The PDK used here is IHP SG13G2 with a modified .lib file: the timing, capacitance and power values were changed, while the .lef, .gds and wire RC files are unchanged. All results below are for the modified .lib, and differ from what the original PDK gives.

`src/rtl/bus_gate_arbiter.sv`:
```
// Round-robin arbiter driving the GATE/DIN pins of N shared-bus tri-state lane drivers.
// Every tenure is followed by one all-low TURN cycle, so two drivers never overlap on the bus.
module bus_gate_arbiter #(
   parameter int N        = 4,
   parameter int W        = 8,
   parameter int MAX_HOLD = 8
) (
   input  logic                 clk,
   input  logic                 rst,
   input  logic [N-1:0]         req,
   input  logic [N*W-1:0]       data,
   output logic [N-1:0]         gate,
   output logic [N*W-1:0]       din,
   output logic [N-1:0]         gnt,
   output logic [$clog2(N)-1:0] owner,
   output logic                 busy
);
   localparam int IW = $clog2(N);
   localparam int HW = $clog2(MAX_HOLD + 1);
   localparam logic [IW:0] N_EXT = (IW+1)'(N);

   typedef enum logic [1:0] {IDLE, GRANT, TURN} state_t;

   state_t          state_q, state_d;
   logic [IW-1:0]   ptr_q, ptr_d;
   logic [HW-1:0]   hcnt_q, hcnt_d;
   logic [IW-1:0]   owner_q, owner_d;
   logic            busy_q, busy_d;
   logic [N-1:0]    gate_q, gate_d;
   logic [N*W-1:0]  din_q, din_d;

   logic            win_found;
   logic [IW-1:0]   win_idx;
   logic            load;
   logic [IW-1:0]   sel;

   // First requester at or above ptr_q, wrapping around the lane count.
   always_comb begin
      logic [IW:0] cand;
      win_found = 1'b0;
      win_idx   = '0;
      cand      = '0;
      for (int i = 0; i < N; i++) begin
         cand = {1'b0, ptr_q} + (IW+1)'(i);
         if (cand >= N_EXT) cand = cand - N_EXT;
         if (!win_found && req[cand[IW-1:0]]) begin
            win_found = 1'b1;
            win_idx   = cand[IW-1:0];
         end
      end
   end

   always_comb begin
      state_d = state_q;
      ptr_d   = ptr_q;
      hcnt_d  = hcnt_q;
      owner_d = owner_q;
      busy_d  = busy_q;
      load    = 1'b0;
      sel     = owner_q;
      case (state_q)
         GRANT: begin
            if (!req[owner_q] || hcnt_q == HW'(MAX_HOLD)) begin
               state_d = TURN;
               ptr_d   = (owner_q == IW'(N-1)) ? '0 : owner_q + IW'(1);
            end else begin
               hcnt_d = hcnt_q + HW'(1);
               load   = 1'b1;
            end
         end
         default: begin
            // IDLE and TURN share the arbitration path; TURN already sees the advanced ptr.
            if (win_found) begin
               state_d = GRANT;
               owner_d = win_idx;
               hcnt_d  = HW'(1);
               busy_d  = 1'b1;
               load    = 1'b1;
               sel     = win_idx;
            end else begin
               state_d = IDLE;
               busy_d  = 1'b0;
            end
         end
      endcase
   end

   generate
      for (genvar gi = 0; gi < N; gi++) begin : g_lane
         assign gate_d[gi]          = load && (sel == IW'(gi));
         assign din_d[gi*W +: W]    = gate_d[gi] ? data[gi*W +: W] : '0;
      end
   endgenerate

   always_ff @(posedge clk or posedge rst) begin
      if (rst) begin
         state_q <= IDLE;
         ptr_q   <= '0;
         hcnt_q  <= '0;
         owner_q <= '0;
         busy_q  <= 1'b0;
         gate_q  <= '0;
         din_q   <= '0;
      end else begin
         state_q <= state_d;
         ptr_q   <= ptr_d;
         hcnt_q  <= hcnt_d;
         owner_q <= owner_d;
         busy_q  <= busy_d;
         gate_q  <= gate_d;
         din_q   <= din_d;
      end
   end

   assign gate  = gate_q;
   assign gnt   = gate_q;
   assign din   = din_q;
   assign owner = owner_q;
   assign busy  = busy_q;
endmodule

```
`config.mk`:
```
export PLATFORM = ihp-sg13g2
export DESIGN_NAME = bus_gate_arbiter
export DESIGN_NICKNAME = d
export VERILOG_FILES = /design/src/rtl/bus_gate_arbiter.sv
export SDC_FILE = /design/constraint.sdc
export NUM_CORES = 1
export LEC_CHECK = 0
export ABC_AREA = 1
export ABC_CLOCK_PERIOD_IN_PS = 2200
export BUFFER_PORTS_ARGS = -buffer_cell sg13g2_buf_1
export CAP_MARGIN = 5
export CORE_ASPECT_RATIO = 0.6
export CORE_MARGIN = 20
export CORE_UTILIZATION = 40
export CTS_BUF_LIST = sg13g2_buf_4
export DETAILED_ROUTE_END_ITERATION = 16
export LIB_FILES = /design/modified/sg13g2_stdcell_typ_1p20V_25C.lib
export PLACE_DENSITY = 0.67
export SLEW_MARGIN = 20
export SYNTH_ARGS = -nofsm -noshare
export SYNTH_HDL_FRONTEND = slang
export SYNTH_SLANG_ARGS = --single-unit
```
`constraint.sdc`:
```
create_clock -name clk -period 2.2 [get_ports clk]
set_input_delay 0.11 -clock clk [delete_from_list [all_inputs] [get_ports clk]]
set_output_delay 0.11 -clock clk [all_outputs]
set_load 0.01 [all_outputs]
```
`ihp-sg13g2_excerpts/config.mk`:
```
# Excerpt of ihp-sg13g2/config.mk
# A value set with ?= is a default, which the design's own settings replace.
export DONT_USE_CELLS += \
sg13g2_lgcp_1 \
sg13g2_sighold \
sg13g2_slgcp_1 \
sg13g2_dfrbp_2
export IO_PLACER_V ?= Metal2
export IO_PLACER_H ?= Metal3
export CORE_MARGIN ?= 17.5
export PLACE_DENSITY ?= 0.65
export MIN_ROUTING_LAYER    ?= Metal2
export MAX_ROUTING_LAYER    ?= Metal5
```
`ihp-sg13g2_excerpts/tech.lef`:
```
# Excerpt of ihp-sg13g2/lef/sg13g2_tech.lef
LAYER Metal2
  TYPE ROUTING ;
  DIRECTION VERTICAL ;
  PITCH 0.48 ;
  WIDTH 0.20 ;
END Metal2
LAYER Metal3
  TYPE ROUTING ;
  DIRECTION HORIZONTAL ;
  PITCH 0.42 ;
  WIDTH 0.20 ;
END Metal3
LAYER Metal4
  TYPE ROUTING ;
  DIRECTION VERTICAL ;
  PITCH 0.48 ;
  WIDTH 0.20 ;
END Metal4
LAYER Metal5
  TYPE ROUTING ;
  DIRECTION HORIZONTAL ;
  PITCH 0.42 ;
  WIDTH 0.20 ;
END Metal5
# Excerpt of ihp-sg13g2/lef/sg13g2_stdcell.lef
SITE CoreSite
  CLASS CORE ;
  SIZE 0.48 BY 3.78 ;
END CoreSite
```
`ihp-sg13g2_excerpts/setRC.tcl`:
```
# Excerpt of ihp-sg13g2/setRC.tcl
# kohm/um and pF/um, for estimates until the routed wires are extracted.
set_layer_rc -layer Metal2 -resistance 2.53519E-03 -capacitance 1.69121E-04
set_layer_rc -layer Metal3 -resistance 1.54329E-03 -capacitance 1.82832E-04
set_layer_rc -layer Metal4 -resistance 6.31424E-04 -capacitance 1.66454E-04
set_layer_rc -layer Metal5 -resistance 6.84051E-04 -capacitance 8.57431E-05
set_wire_rc -signal -resistance 2.07259E-03 -capacitance 1.73072E-04
set_wire_rc -clock -resistance 2.48603E-03 -capacitance 1.44812E-04
```
`ihp-sg13g2_excerpts/modified/cells.lib`:
```
/* modified .lib (not the original values) */
/* An excerpt, not the whole library; the values are the modified ones that the flow read. Cells:
   for some kinds of gate, the type with the most instances after synthesis of the first run. It
   also covers part of the worst setup path after layout of the first run. Delay tables are given
   for some arcs of that path, cut to the rows and columns near its slews and loads. Where several
   tables fit an arc's edges, the slowest sets its delay; tables that set no delay on this path are
   left out. Further tables are examples, with their first few index points only. Other cells,
   attributes and tables are omitted. */
/* /design/modified/sg13g2_stdcell_typ_1p20V_25C.lib (modified) */
library (sg13g2_stdcell_typ_1p20V_25C) {
  delay_model : table_lookup;
  capacitive_load_unit (1,pf);
  leakage_power_unit : "1pW";
  time_unit : "1ns";
  voltage_unit : "1V";
  input_threshold_pct_fall : 50;
  input_threshold_pct_rise : 50;
  nom_voltage : 1.2;
  output_threshold_pct_fall : 50;
  output_threshold_pct_rise : 50;
  slew_lower_threshold_pct_fall : 20;
  slew_lower_threshold_pct_rise : 20;
  slew_upper_threshold_pct_fall : 80;
  slew_upper_threshold_pct_rise : 80;
  power_lut_template (POWER_7x7ds1) {
    variable_1 : input_transition_time;
    variable_2 : total_output_net_capacitance;
  }
  lu_table_template (TIMING_DELAY_7x7ds1) {
    variable_1 : input_net_transition;
    variable_2 : total_output_net_capacitance;
  }
  power_lut_template (passive_POWER_7x1ds1) {
    variable_1 : input_transition_time;
  }
  cell (sg13g2_a21oi_1) {
    area : 9.072;
    cell_leakage_power : 80.1339;
    pin (Y) {
      direction : "output";
      function : "!((A1*A2)+B1)";
      timing () {
        related_pin : "B1";
        timing_sense : negative_unate;
        timing_type : combinational;
        when : "(A1 * !A2)";
        cell_fall (TIMING_DELAY_7x7ds1) {
          index_1 ("0.0186, 0.0966");
          index_2 ("0.001, 0.0234");
          values ( \
            "0.0189219, 0.0632001", \
            "0.0374412, 0.102445" \
          );
        }
      }
    }
    pin (A1) {
      direction : "input";
      capacitance : 0.00274267;
    }
    pin (A2) {
      direction : "input";
      capacitance : 0.00277504;
    }
    pin (B1) {
      direction : "input";
      capacitance : 0.00261924;
    }
  }
  cell (sg13g2_buf_1) {
    area : 7.2576;
    pin (X) {
      direction : "output";
      function : "A";
      timing () {
        related_pin : "A";
        timing_sense : positive_unate;
        timing_type : combinational;
        cell_rise (TIMING_DELAY_7x7ds1) {
          index_1 ("0.0186, 0.0966, 0.174");
          index_2 ("0.0234, 0.039, 0.0648, 0.108, 0.18");
          values ( \
            "0.139531, 0.192258, 0.279291, 0.424672, 0.666974", \
            "0.180566, 0.233379, 0.320275, 0.465879, 0.708063", \
            "0.206643, 0.259355, 0.346398, 0.491807, 0.734357" \
          );
        }
      }
    }
    pin (A) {
      direction : "input";
      capacitance : 0.00244446;
    }
  }
  cell (sg13g2_buf_8) {
    area : 23.5872;
    cell_leakage_power : 651.129;
    pin (X) {
      direction : "output";
      function : "A";
    }
    pin (A) {
      direction : "input";
      capacitance : 0.00925104;
    }
  }
  cell (sg13g2_dfrbpq_1) {
    area : 48.9888;
    cell_leakage_power : 250.153;
    pin (Q) {
      direction : "output";
      function : "IQ";
      timing () {
        related_pin : "CLK";
        timing_sense : non_unate;
        timing_type : rising_edge;
        cell_rise (TIMING_DELAY_7x7ds1) {
          index_1 ("0.0186, 0.0966");
          index_2 ("0.0234, 0.039");
          values ( \
            "0.203832, 0.243682", \
            "0.238926, 0.278883" \
          );
        }
      }
    }
    pin (CLK) {
      direction : "input";
      capacitance : 0.00340671;
      internal_power () {
        rise_power (passive_POWER_7x1ds1) {
          index_1 ("0.0186, 0.0966, 0.174");
          values ( \
            "0.0127038, 0.0122596, 0.0122899" \
          );
        }
      }
    }
    pin (D) {
      direction : "input";
      capacitance : 0.00174613;
    }
    pin (RESET_B) {
      direction : "input";
      capacitance : 0.00625659;
    }
    ff (IQ,IQN) {
      clear : "RESET_B'";
      clocked_on : "CLK";
      next_state : "D";
    }
  }
  cell (sg13g2_inv_1) {
    area : 5.4432;
    cell_leakage_power : 32.1316;
    pin (Y) {
      direction : "output";
      function : "!(A)";
      internal_power () {
        related_pin : "A";
        rise_power (POWER_7x7ds1) {
          index_1 ("0.0186, 0.0966, 0.174");
          index_2 ("0.001, 0.0234, 0.039");
          values ( \
            "0.00115396, 0.00148392, 0.00147939", \
            "0.00115362, 0.00130025, 0.00135851", \
            "0.00129306, 0.00125791, 0.00129311" \
          );
        }
      }
    }
    pin (A) {
      direction : "input";
      capacitance : 0.00301082;
    }
  }
  cell (sg13g2_inv_4) {
    area : 10.8864;
    pin (Y) {
      direction : "output";
      function : "!(A)";
      timing () {
        related_pin : "A";
        timing_sense : negative_unate;
        timing_type : combinational;
        cell_fall (TIMING_DELAY_7x7ds1) {
          index_1 ("0.0966, 0.174, 0.3294");
          index_2 ("0.001, 0.0936");
          values ( \
            "0.0358179, 0.131798", \
            "0.044726, 0.169822", \
            "0.0558374, 0.22675" \
          );
        }
      }
    }
    pin (A) {
      direction : "input";
      capacitance : 0.0117822;
    }
  }
  cell (sg13g2_nand2_1) {
    area : 7.2576;
    cell_leakage_power : 50.3723;
    pin (Y) {
      direction : "output";
      function : "!(A*B)";
      internal_power () {
        related_pin : "B";
        rise_power (POWER_7x7ds1) {
          index_1 ("0.0186, 0.0966");
          index_2 ("0.001, 0.0234");
          values ( \
            "0.0015537, 0.00167122", \
            "0.00143219, 0.00156279" \
          );
        }
      }
    }
    pin (A) {
      direction : "input";
      capacitance : 0.00334768;
    }
    pin (B) {
      direction : "input";
      capacitance : 0.00345462;
    }
  }
  cell (sg13g2_nand2_2) {
    area : 10.8864;
    pin (Y) {
      direction : "output";
      function : "!(A*B)";
      timing () {
        related_pin : "A";
        timing_sense : negative_unate;
        timing_type : combinational;
        cell_rise (TIMING_DELAY_7x7ds1) {
          index_1 ("0.0186, 0.0966");
          index_2 ("0.001, 0.0468, 0.078");
          values ( \
            "0.0192181, 0.0814915, 0.122262", \
            "0.0366336, 0.121591, 0.163776" \
          );
        }
      }
    }
    pin (A) {
      direction : "input";
      capacitance : 0.00648628;
    }
    pin (B) {
      direction : "input";
      capacitance : 0.00662723;
    }
  }
  cell (sg13g2_nor2_2) {
    area : 10.8864;
    pin (Y) {
      direction : "output";
      function : "!(A+B)";
      timing () {
        related_pin : "B";
        timing_sense : negative_unate;
        timing_type : combinational;
        cell_rise (TIMING_DELAY_7x7ds1) {
          index_1 ("0.0186, 0.0966");
          index_2 ("0.001, 0.0234, 0.039");
          values ( \
            "0.0323033, 0.10329, 0.150774", \
            "0.0536483, 0.138572, 0.187122" \
          );
        }
      }
    }
    pin (A) {
      direction : "input";
      capacitance : 0.00742825;
    }
    pin (B) {
      direction : "input";
      capacitance : 0.00717353;
    }
  }
  cell (sg13g2_nor3_1) {
    area : 9.072;
    cell_leakage_power : 57.0505;
    pin (Y) {
      direction : "output";
      function : "!(A+B+C)";
    }
    pin (A) {
      direction : "input";
      capacitance : 0.00385405;
    }
    pin (B) {
      direction : "input";
      capacitance : 0.00386849;
    }
    pin (C) {
      direction : "input";
      capacitance : 0.00371041;
    }
  }
  cell (sg13g2_o21ai_1) {
    area : 9.072;
    cell_leakage_power : 97.5128;
    pin (Y) {
      direction : "output";
      function : "!((A1+A2)*B1)";
      timing () {
        related_pin : "A2";
        timing_sense : negative_unate;
        timing_type : combinational;
        cell_rise (TIMING_DELAY_7x7ds1) {
          index_1 ("0.0186, 0.0966");
          index_2 ("0.0234, 0.039, 0.0648");
          values ( \
            "0.1666, 0.249277, 0.385853", \
            "0.194034, 0.276981, 0.413649" \
          );
        }
      }
    }
    pin (A1) {
      direction : "input";
      capacitance : 0.00333783;
    }
    pin (A2) {
      direction : "input";
      capacitance : 0.00330719;
    }
    pin (B1) {
      direction : "input";
      capacitance : 0.00317753;
    }
  }
  cell (sg13g2_xor2_1) {
    area : 14.5152;
    cell_leakage_power : 146.005;
    pin (X) {
      direction : "output";
      function : "(A^B)";
      timing () {
        related_pin : "A";
        timing_sense : non_unate;
        timing_type : combinational;
        cell_rise (TIMING_DELAY_7x7ds1) {
          index_1 ("0.0186, 0.0966");
          index_2 ("0.001, 0.0234, 0.039");
          values ( \
            "0.0769313, 0.249774, 0.368153", \
            "0.114415, 0.293135, 0.411899" \
          );
        }
      }
    }
    pin (A) {
      direction : "input";
      capacitance : 0.00654961;
    }
    pin (B) {
      direction : "input";
      capacitance : 0.0058546;
    }
  }
}
```
(results with the modified .lib)
# Cells and area after synthesis of the first run, for the excerpt's cell types

Cells by type:

| library cell                  | count | area (um2) |
|---|---|---|
| dfrbpq_1                      | 47    | 2302.5 |
| inv_1                         | 41    | 223.2 |
| nand2_1                       | 31    | 225.0 |
| o21ai_1                       | 19    | 172.4 |
| nor3_1                        | 16    | 145.2 |
| a21oi_1                       | 8     | 72.6 |
| nand2_2                       | 6     | 65.3 |
| buf_8                         | 5     | 117.9 |
| buf_1                         | 4     | 29.0 |
| xor2_1                        | 1     | 14.5 |
| inv_4                         | 1     | 10.9 |
| nor2_2                        | 1     | 10.9 |
| types not in the excerpt (10) | 37    | 410.0 |
| all cells                     | 217   | 3799.3 |

# Worst setup path after layout of the first run, arc by arc

Extracted parasitics: loads include the wires, and delays are computed at the effective capacitance, not at the whole load.

Kind: reg-to-reg
Clock arrival at the launching flip-flop: 0.2889 ns

Arcs:

| library cell | timing arc | edges      | wire delay to the input (ns) | slew at the input (ns) | fanout | load (pF) | arc delay (ns) |
|---|---|---|---|---|---|---|---|
| dfrbpq_1     | CLK->Q     | rise->rise | 0.0000                       | 0.0557                 | 7      | 0.0284    | 0.2331 |
| buf_1        | A->X       | rise->rise | 0.0003                       | 0.1112                 | 5      | 0.0317    | 0.2135 |
| inv_4        | A->Y       | rise->fall | 0.0002                       | 0.1636                 | 5      | 0.0246    | 0.0743 |
| nand2_2      | A->Y       | fall->rise | 0.0002                       | 0.0525                 | 1      | 0.0086    | 0.0388 |
| nand2_2      | A->Y       | rise->fall | 0.0001                       | 0.0422                 | 2      | 0.0120    | 0.0561 |
| nor2_2       | B->Y       | fall->rise | 0.0001                       | 0.0466                 | 4      | 0.0213    | 0.1087 |
| inv_2        | A->Y       | rise->fall | 0.0003                       | 0.1105                 | 2      | 0.0136    | 0.0670 |
| o21ai_1      | A2->Y      | fall->rise | 0.0002                       | 0.0462                 | 4      | 0.0237    | 0.1780 |
| nand2_1      | A->Y       | rise->fall | 0.0002                       | 0.1994                 | 2      | 0.0080    | 0.1060 |
| inv_1        | A->Y       | fall->rise | 0.0001                       | 0.0794                 | 1      | 0.0035    | 0.0501 |
| a21oi_1      | B1->Y      | rise->fall | 0.0000                       | 0.0382                 | 5      | 0.0232    | 0.0725 |
| nand3_1      | A->Y       | fall->rise | 0.0002                       | 0.1364                 | 2      | 0.0146    | 0.1060 |
| buf_1        | A->X       | rise->rise | 0.0002                       | 0.0859                 | 8      | 0.0689    | 0.3279 |
| inv_1        | A->Y       | rise->fall | 0.0008                       | 0.3436                 | 1      | 0.0019    | 0.0790 |

Data arrival time: 2.0029 ns
Data required time: 2.3816 ns
Path slack: 0.3788 ns

(results with the modified .lib)
==> results of run 1 <==
[synthesized netlist by cell type]
| library cell | number | area [um2] |
|---|---|---|
| a21oi_1 | 8 | 72.6 |
| buf_8 | 5 | 118 |
| nor2b_1 | 3 | 27.2 |
| nor3_2 | 8 | 131 |
| nor2_2 | 1 | 10.9 |
| nand3_1 | 2 | 18.1 |
| inv_4 | 1 | 10.9 |
| buf_1 | 4 | 29.0 |
| nand2_1 | 31 | 225 |
| inv_1 | 41 | 223 |
| a21oi_2 | 1 | 14.5 |
| nand2_2 | 6 | 65.3 |
| nor2b_2 | 8 | 102 |
| o21ai_1 | 19 | 172 |
| xor2_1 | 1 | 14.5 |
| dfrbpq_1 | 47 | 2300 |
| nor3_1 | 16 | 145 |
| nor2_1 | 10 | 72.6 |
| nand4_1 | 1 | 10.9 |
| nand2b_1 | 1 | 9.07 |
| inv_2 | 2 | 14.5 |
| a22oi_1 | 1 | 10.8 |
[path summary, 6_finish.rpt]
path / to / from / slack [ns]
max in group asynchronous: din[3] / rst / 1.39
min in group clk: hcnt_q[1] / req[3] / 0.24
worst min register to register: busy / busy / 0.29
worst max-delay path: gate[0] / ptr_q[0] / 0.38
worst min-delay path: din[30] / rst / 0.09
worst max register to register: gate[0] / ptr_q[0] / 0.38
[layout make-up]
type	instances	area share
multi-input combinational	117	0.219
clock buffer	10	0.0288
inverter	44	0.0494
timing repair buffer	130	0.245
sequential	47	0.458
[what timing repair did]
action / CTS / global route
endpoints found under the hold margin: 32 / 0
endpoints found under the setup margin: 0 / 0
hold buffers: 32 / 0
[per-layer routing]
layer / track usage / vias to the layer above
Metal1: - / 968
Metal2: 0.144 / 783
Metal3: 0.102 / 30
Metal4: 0 / 0
Metal5: 0 / -
[cells by family after synthesis]
| kind of cell | share of synthesized area |
|---|---|
| buffers and inverters | 0.104 |
| xor gates and xnor gates | 0.00382 |
| AOI/OAI and AO/OA | 0.0711 |
| DFF | 0.606 |
| and+or+nand+nor | 0.215 |
[critical path: stages (launching register included)]
cell and delay, ns:
dfrbpq_1 0.23, buf_1 0.21, inv_4 0.07, nand2_2 0.04, nand2_2 0.06, nor2_2 0.11, inv_2 0.07, o21ai_1 0.18
nand2_1 0.11, inv_1 0.05, a21oi_1 0.07, nand3_1 0.11, buf_1 0.33, inv_1 0.08
[per-stage QoR]
step | std cells | power (mW) | area (um2) | setup WS, ns
2_1_floorplan | 217 | 2.78 | 3800 | 0.781
3_3_place_gp | 306 | 3.01 | 4360 | 0.488
3_5_place_dp | 306 | 3.03 | 4360 | 0.427
4_1_cts | 348 | 3.38 | 5030 | 0.407
5_1_grt | 348 | 3.56 | 5030 | 0.227
6_report | 348 | 3.36 | 5030 | 0.379
[where the power goes]
part | switching, mW | internal, mW | total (mW)
Sequential | 0.0842 | 1.79 | 1.87
Clock | 0.197 | 0.131 | 0.329
Combinational | 0.836 | 0.328 | 1.16
Total | 1.12 | 2.25 | 3.36
[registers in the layout, summed over array words and instances, names as in the netlist]
signal and flops:
din 32, ptr_q 2, owner 2, busy 1
state_q 2, gate 4, hcnt_q 4
==> impl_metrics.toml, run 1 <==
[yosys]
synth_cell_types = 22
postSynthNetCount = 255
ys_seq_area_frac = 0.606
synth_cells = 217
ys_warn_count = 1
synth.avg_cell_area_um2 = 17.5
synth-seq-cells = 47
syn_area_mm2 = 0.00380

[setup_path]
cp-start-kind = "flip-flop"
crit_type = "flip-flop to flip-flop"
r2r_cells = 13
crit_fanout = 8
cp-end-kind = "flip-flop"
cp.arrival_ns = 2.00
crit_required_ns = 2.38

[detailed_routing]
routed-wl-metal3_um = 3940
vias = 1781
drtIter0Drc = 91
drtAntennaViolNets = 0
firstDrtPassIters = 4
wl_metal4_um = 115
remaining_drc_errors = 0
wl_per_cell_um = 23.7
top_layer = "Metal4"
wl_metal2_um = 4210
drt_wl_total_um = 8260
routed_via_density = 5.12

[cts]
cts_tree = "done"
cts_root_buf = "buf_4"
clk_pin_slew_ns = 0.06
cts_buffers = 9
cts_setup_buffers = 0
clk_path_buf_depth = 2
cts-resized-gates = 0
clk_latency_ns = 0.29
htreeDepth = 3
cts.sinks = 47

[placed_design]
port_buffers = 80
place_hpwl_um = 6250
gp_congestion = 0.563

[timing]
holdWs_ns = 0.0940
timing.setup.tns_ns = 0
finClkSkew_ns = 0.00408
fin_crit_ns = 1.82
rsz0062_at_grt = "no"
tightest_slew_ns = 0.345
finalCritPeriodShare = 0.828
slew_headroom = 0.863
max_freq_mhz = 549
finalSetupViolations = 0
drv_fanout = 0
drv_slew = 0
final_hold_viol_count = 0

[floorplanning]
tap_cells = 0
row_count = 19
die_w_um = 166
ioPinCount = 81
fp.dieArea_mm2 = 0.0192
start_util = 0.422
core_area_mm2 = 0.00900
die-height_um = 115

[power_and_ir_drop]
p_leak_nw = 220
power_per_cell_area_mw_per_mm2 = 669
max-vdd-ir-drop_uv = 9500

[cells_and_area]
ff_latch_area_mm2 = 0.00230
fin_nets = 387
area_growth_syn_to_layout_pct = 32.4
multiInputGateArea_mm2 = 0.00110
utilization = 0.559
n_antenna_cell = 0
final_cell_mix = "buf_1 (98), dfrbpq_1 (47), inv_1 (41)"
drive_above_1_share = 0.106
layout_commonest_cell = "buf_1"
fillerInstances = 496

[grt]
grt_pass1_vias = 1951
antenna_found_initial = 0
grt_max_degree = 9
grt_pass1_wl_um = 13000
grt_use_total = 0.0603
grt_overflow_total = 0

[min_path]
hold_class = "input pin to async pin"

[run_status]
status = "completed"

[flow_run]
maxCapViolations = 0
(Power assumes the default switching activity.)
==> inputs of run 2 (changes only) <==
- ABC_CLOCK_PERIOD_IN_PS: 2200 -> 1800
- clock period: 2.2 -> 1.8 ns (I/O delays scaled with it)
(results with the modified .lib)
==> run 2 against run 1 <==
Net effect:
- largest cell class unchanged
- critical endpoint is now din[31]
- final area is 0.90% higher
- critical path type unchanged
- sequential share of layout area is 0.41 points lower
- clock skew is 0.00061 ns lower
- first-iteration DRC count is 4.4% higher
- maximum frequency is 13% higher
==> impl_metrics.toml, run 2 (synthesis gave the netlist of run 1 again) <==
[run_status]
status = "completed"

[setup_path]
cp-start-kind = "flip-flop"
crit_type = "flip-flop to flip-flop"
cp.arrival_ns = 1.78
r2r-start = "ptr_q[0]"
crit_fanout = 8
crit_required_ns = 1.97
cp_common_cell = "o21ai_1"
cp-startpoint = "ptr_q[0]"
crit_chain = "buf_4 -> o21ai_1 -> nor2_2 -> inv_2 -> o21ai_1 -> nand2_1 -> o21ai_1 -> nand2_2 -> buf_2 -> nor3_1"
crit_path_top_delay_cell = "dfrbpq_1"
cp-end-kind = "flip-flop"
critPathMaxStageDelay_ns = 0.25

[cells_and_area]
stdcell_area_mm2 = 0.00508
area_growth_syn_to_layout_pct = 33.6
fin_nets = 390
drive_above_1_share = 0.134
n_antenna_cell = 0
layout_commonest_cell = "buf_1"
largest_register_ffs = 32
fillerInstances = 486
final_cell_mix = "buf_1 (91), dfrbpq_1 (47), inv_1 (41)"
utilization = 0.564

[grt]
grt_max_degree = 9
antenna_found_initial = 0
grt_pass1_vias = 1849
grt_pass1_wl_um = 12500
grt_use_total = 0.0584
grt_overflow_total = 0

[placed_design]
port_buffers = 80
pre_cts_ws_ns = 0.134
place_hpwl_um = 5850
gp_congestion = 0.561
postPlaceCellArea_mm2 = 0.00440

[timing]
finalSetupViolations = 0
drv_fanout = 0
drv_slew = 0
timing.setup.tns_ns = 0
final_hold_viol_count = 0
fin_crit_ns = 1.61
holdWs_ns = 0.161
tightest_slew_ns = 0.312
finalCritPeriodShare = 0.892
max_freq_mhz = 623
finClkSkew_ns = 0.00347
worst_slack_ns = 0.194
rsz0062_at_grt = "no"
slew_headroom = 0.876

[detailed_routing]
remaining_drc_errors = 0
wl_per_cell_um = 22.5
drtAntennaViolNets = 0
routed_via_density = 5.11
drt_wl_total_um = 7890
vias = 1795
firstDrtPassIters = 4
drtIter0Drc = 95

[power_and_ir_drop]
max-vdd-ir-drop_uv = 10600
power_per_cell_area_mw_per_mm2 = 809
p_leak_nw = 220

[cts]
cts_buffers = 9
htreeDepth = 3
cts.sinks = 47
clk_pin_slew_ns = 0.06
cts_root_buf = "buf_4"
clk_path_buf_depth = 2
cts_tree = "done"
clk_latency_ns = 0.30

[floorplanning]
die_w_um = 166
fp.dieArea_mm2 = 0.0192
row_count = 19
die-height_um = 115
ioPinCount = 81
tap_cells = 0
core_area_mm2 = 0.00900
start_util = 0.422

[flow_run]
maxCapViolations = 0

[min_path]
hold_class = "input pin to async pin"
==> run 2: worst paths after layout <==
kind	endpoint	slack, ns	depth (start not counted)
worst max-delay path	din[31]	0.19	10
worst min-delay path	gate[3]	0.16	2
worst max register to register	din[31]	0.19	10
worst min register to register	hcnt_q[3]	0.28	2
max in group asynchronous	din[14]	1.05	4
min in group clk	hcnt_q[1]	0.21	5
==> run 2: critical path: cells and delay by family, from the launching register on <==
kind,cells,cell delay (ns)
flip-flops,1,0.25
buffers and inverters,3,0.44
AO/OA/AOI/OAI,3,0.34
AND/OR/NAND/NOR,4,0.46
==> run 2: power by group <==
group | internal [mW] | switching (mW)
Clock | 0.161 | 0.237
Sequential | 2.19 | 0.0974
Combinational | 0.433 | 0.992
==> run 2: stage by stage <==
stage	power, mW	cells
detailed placement	3.70	309
finish	4.11	351
global placement	3.69	309
floorplan	3.40	217
CTS	4.13	351
global route	4.37	351
==> run 2: per-layer routing <==
metal	wire (um)	track usage	vias to the layer above
Metal1	-	-	975
Metal2	4020	0.140	788
Metal3	3690	0.0983	32
Metal4	174	0	0
Metal5	0	0	-
==> run 2: cell type report <==
class                      count  area [um2]  area share
sequential                    47        2300       0.454
timing repair buffer         133        1280       0.252
multi-input combinational    117        1100       0.217
inverter                      44         249      0.0490
clock buffer                  10         145      0.0286
==> run 2: repair_timing <==
action	CTS	global route
setup buffers	0	0
hold endpoints to repair	32	0
endpoints found under the setup margin	0	22
resized for setup	0	5
hold buffers	32	0
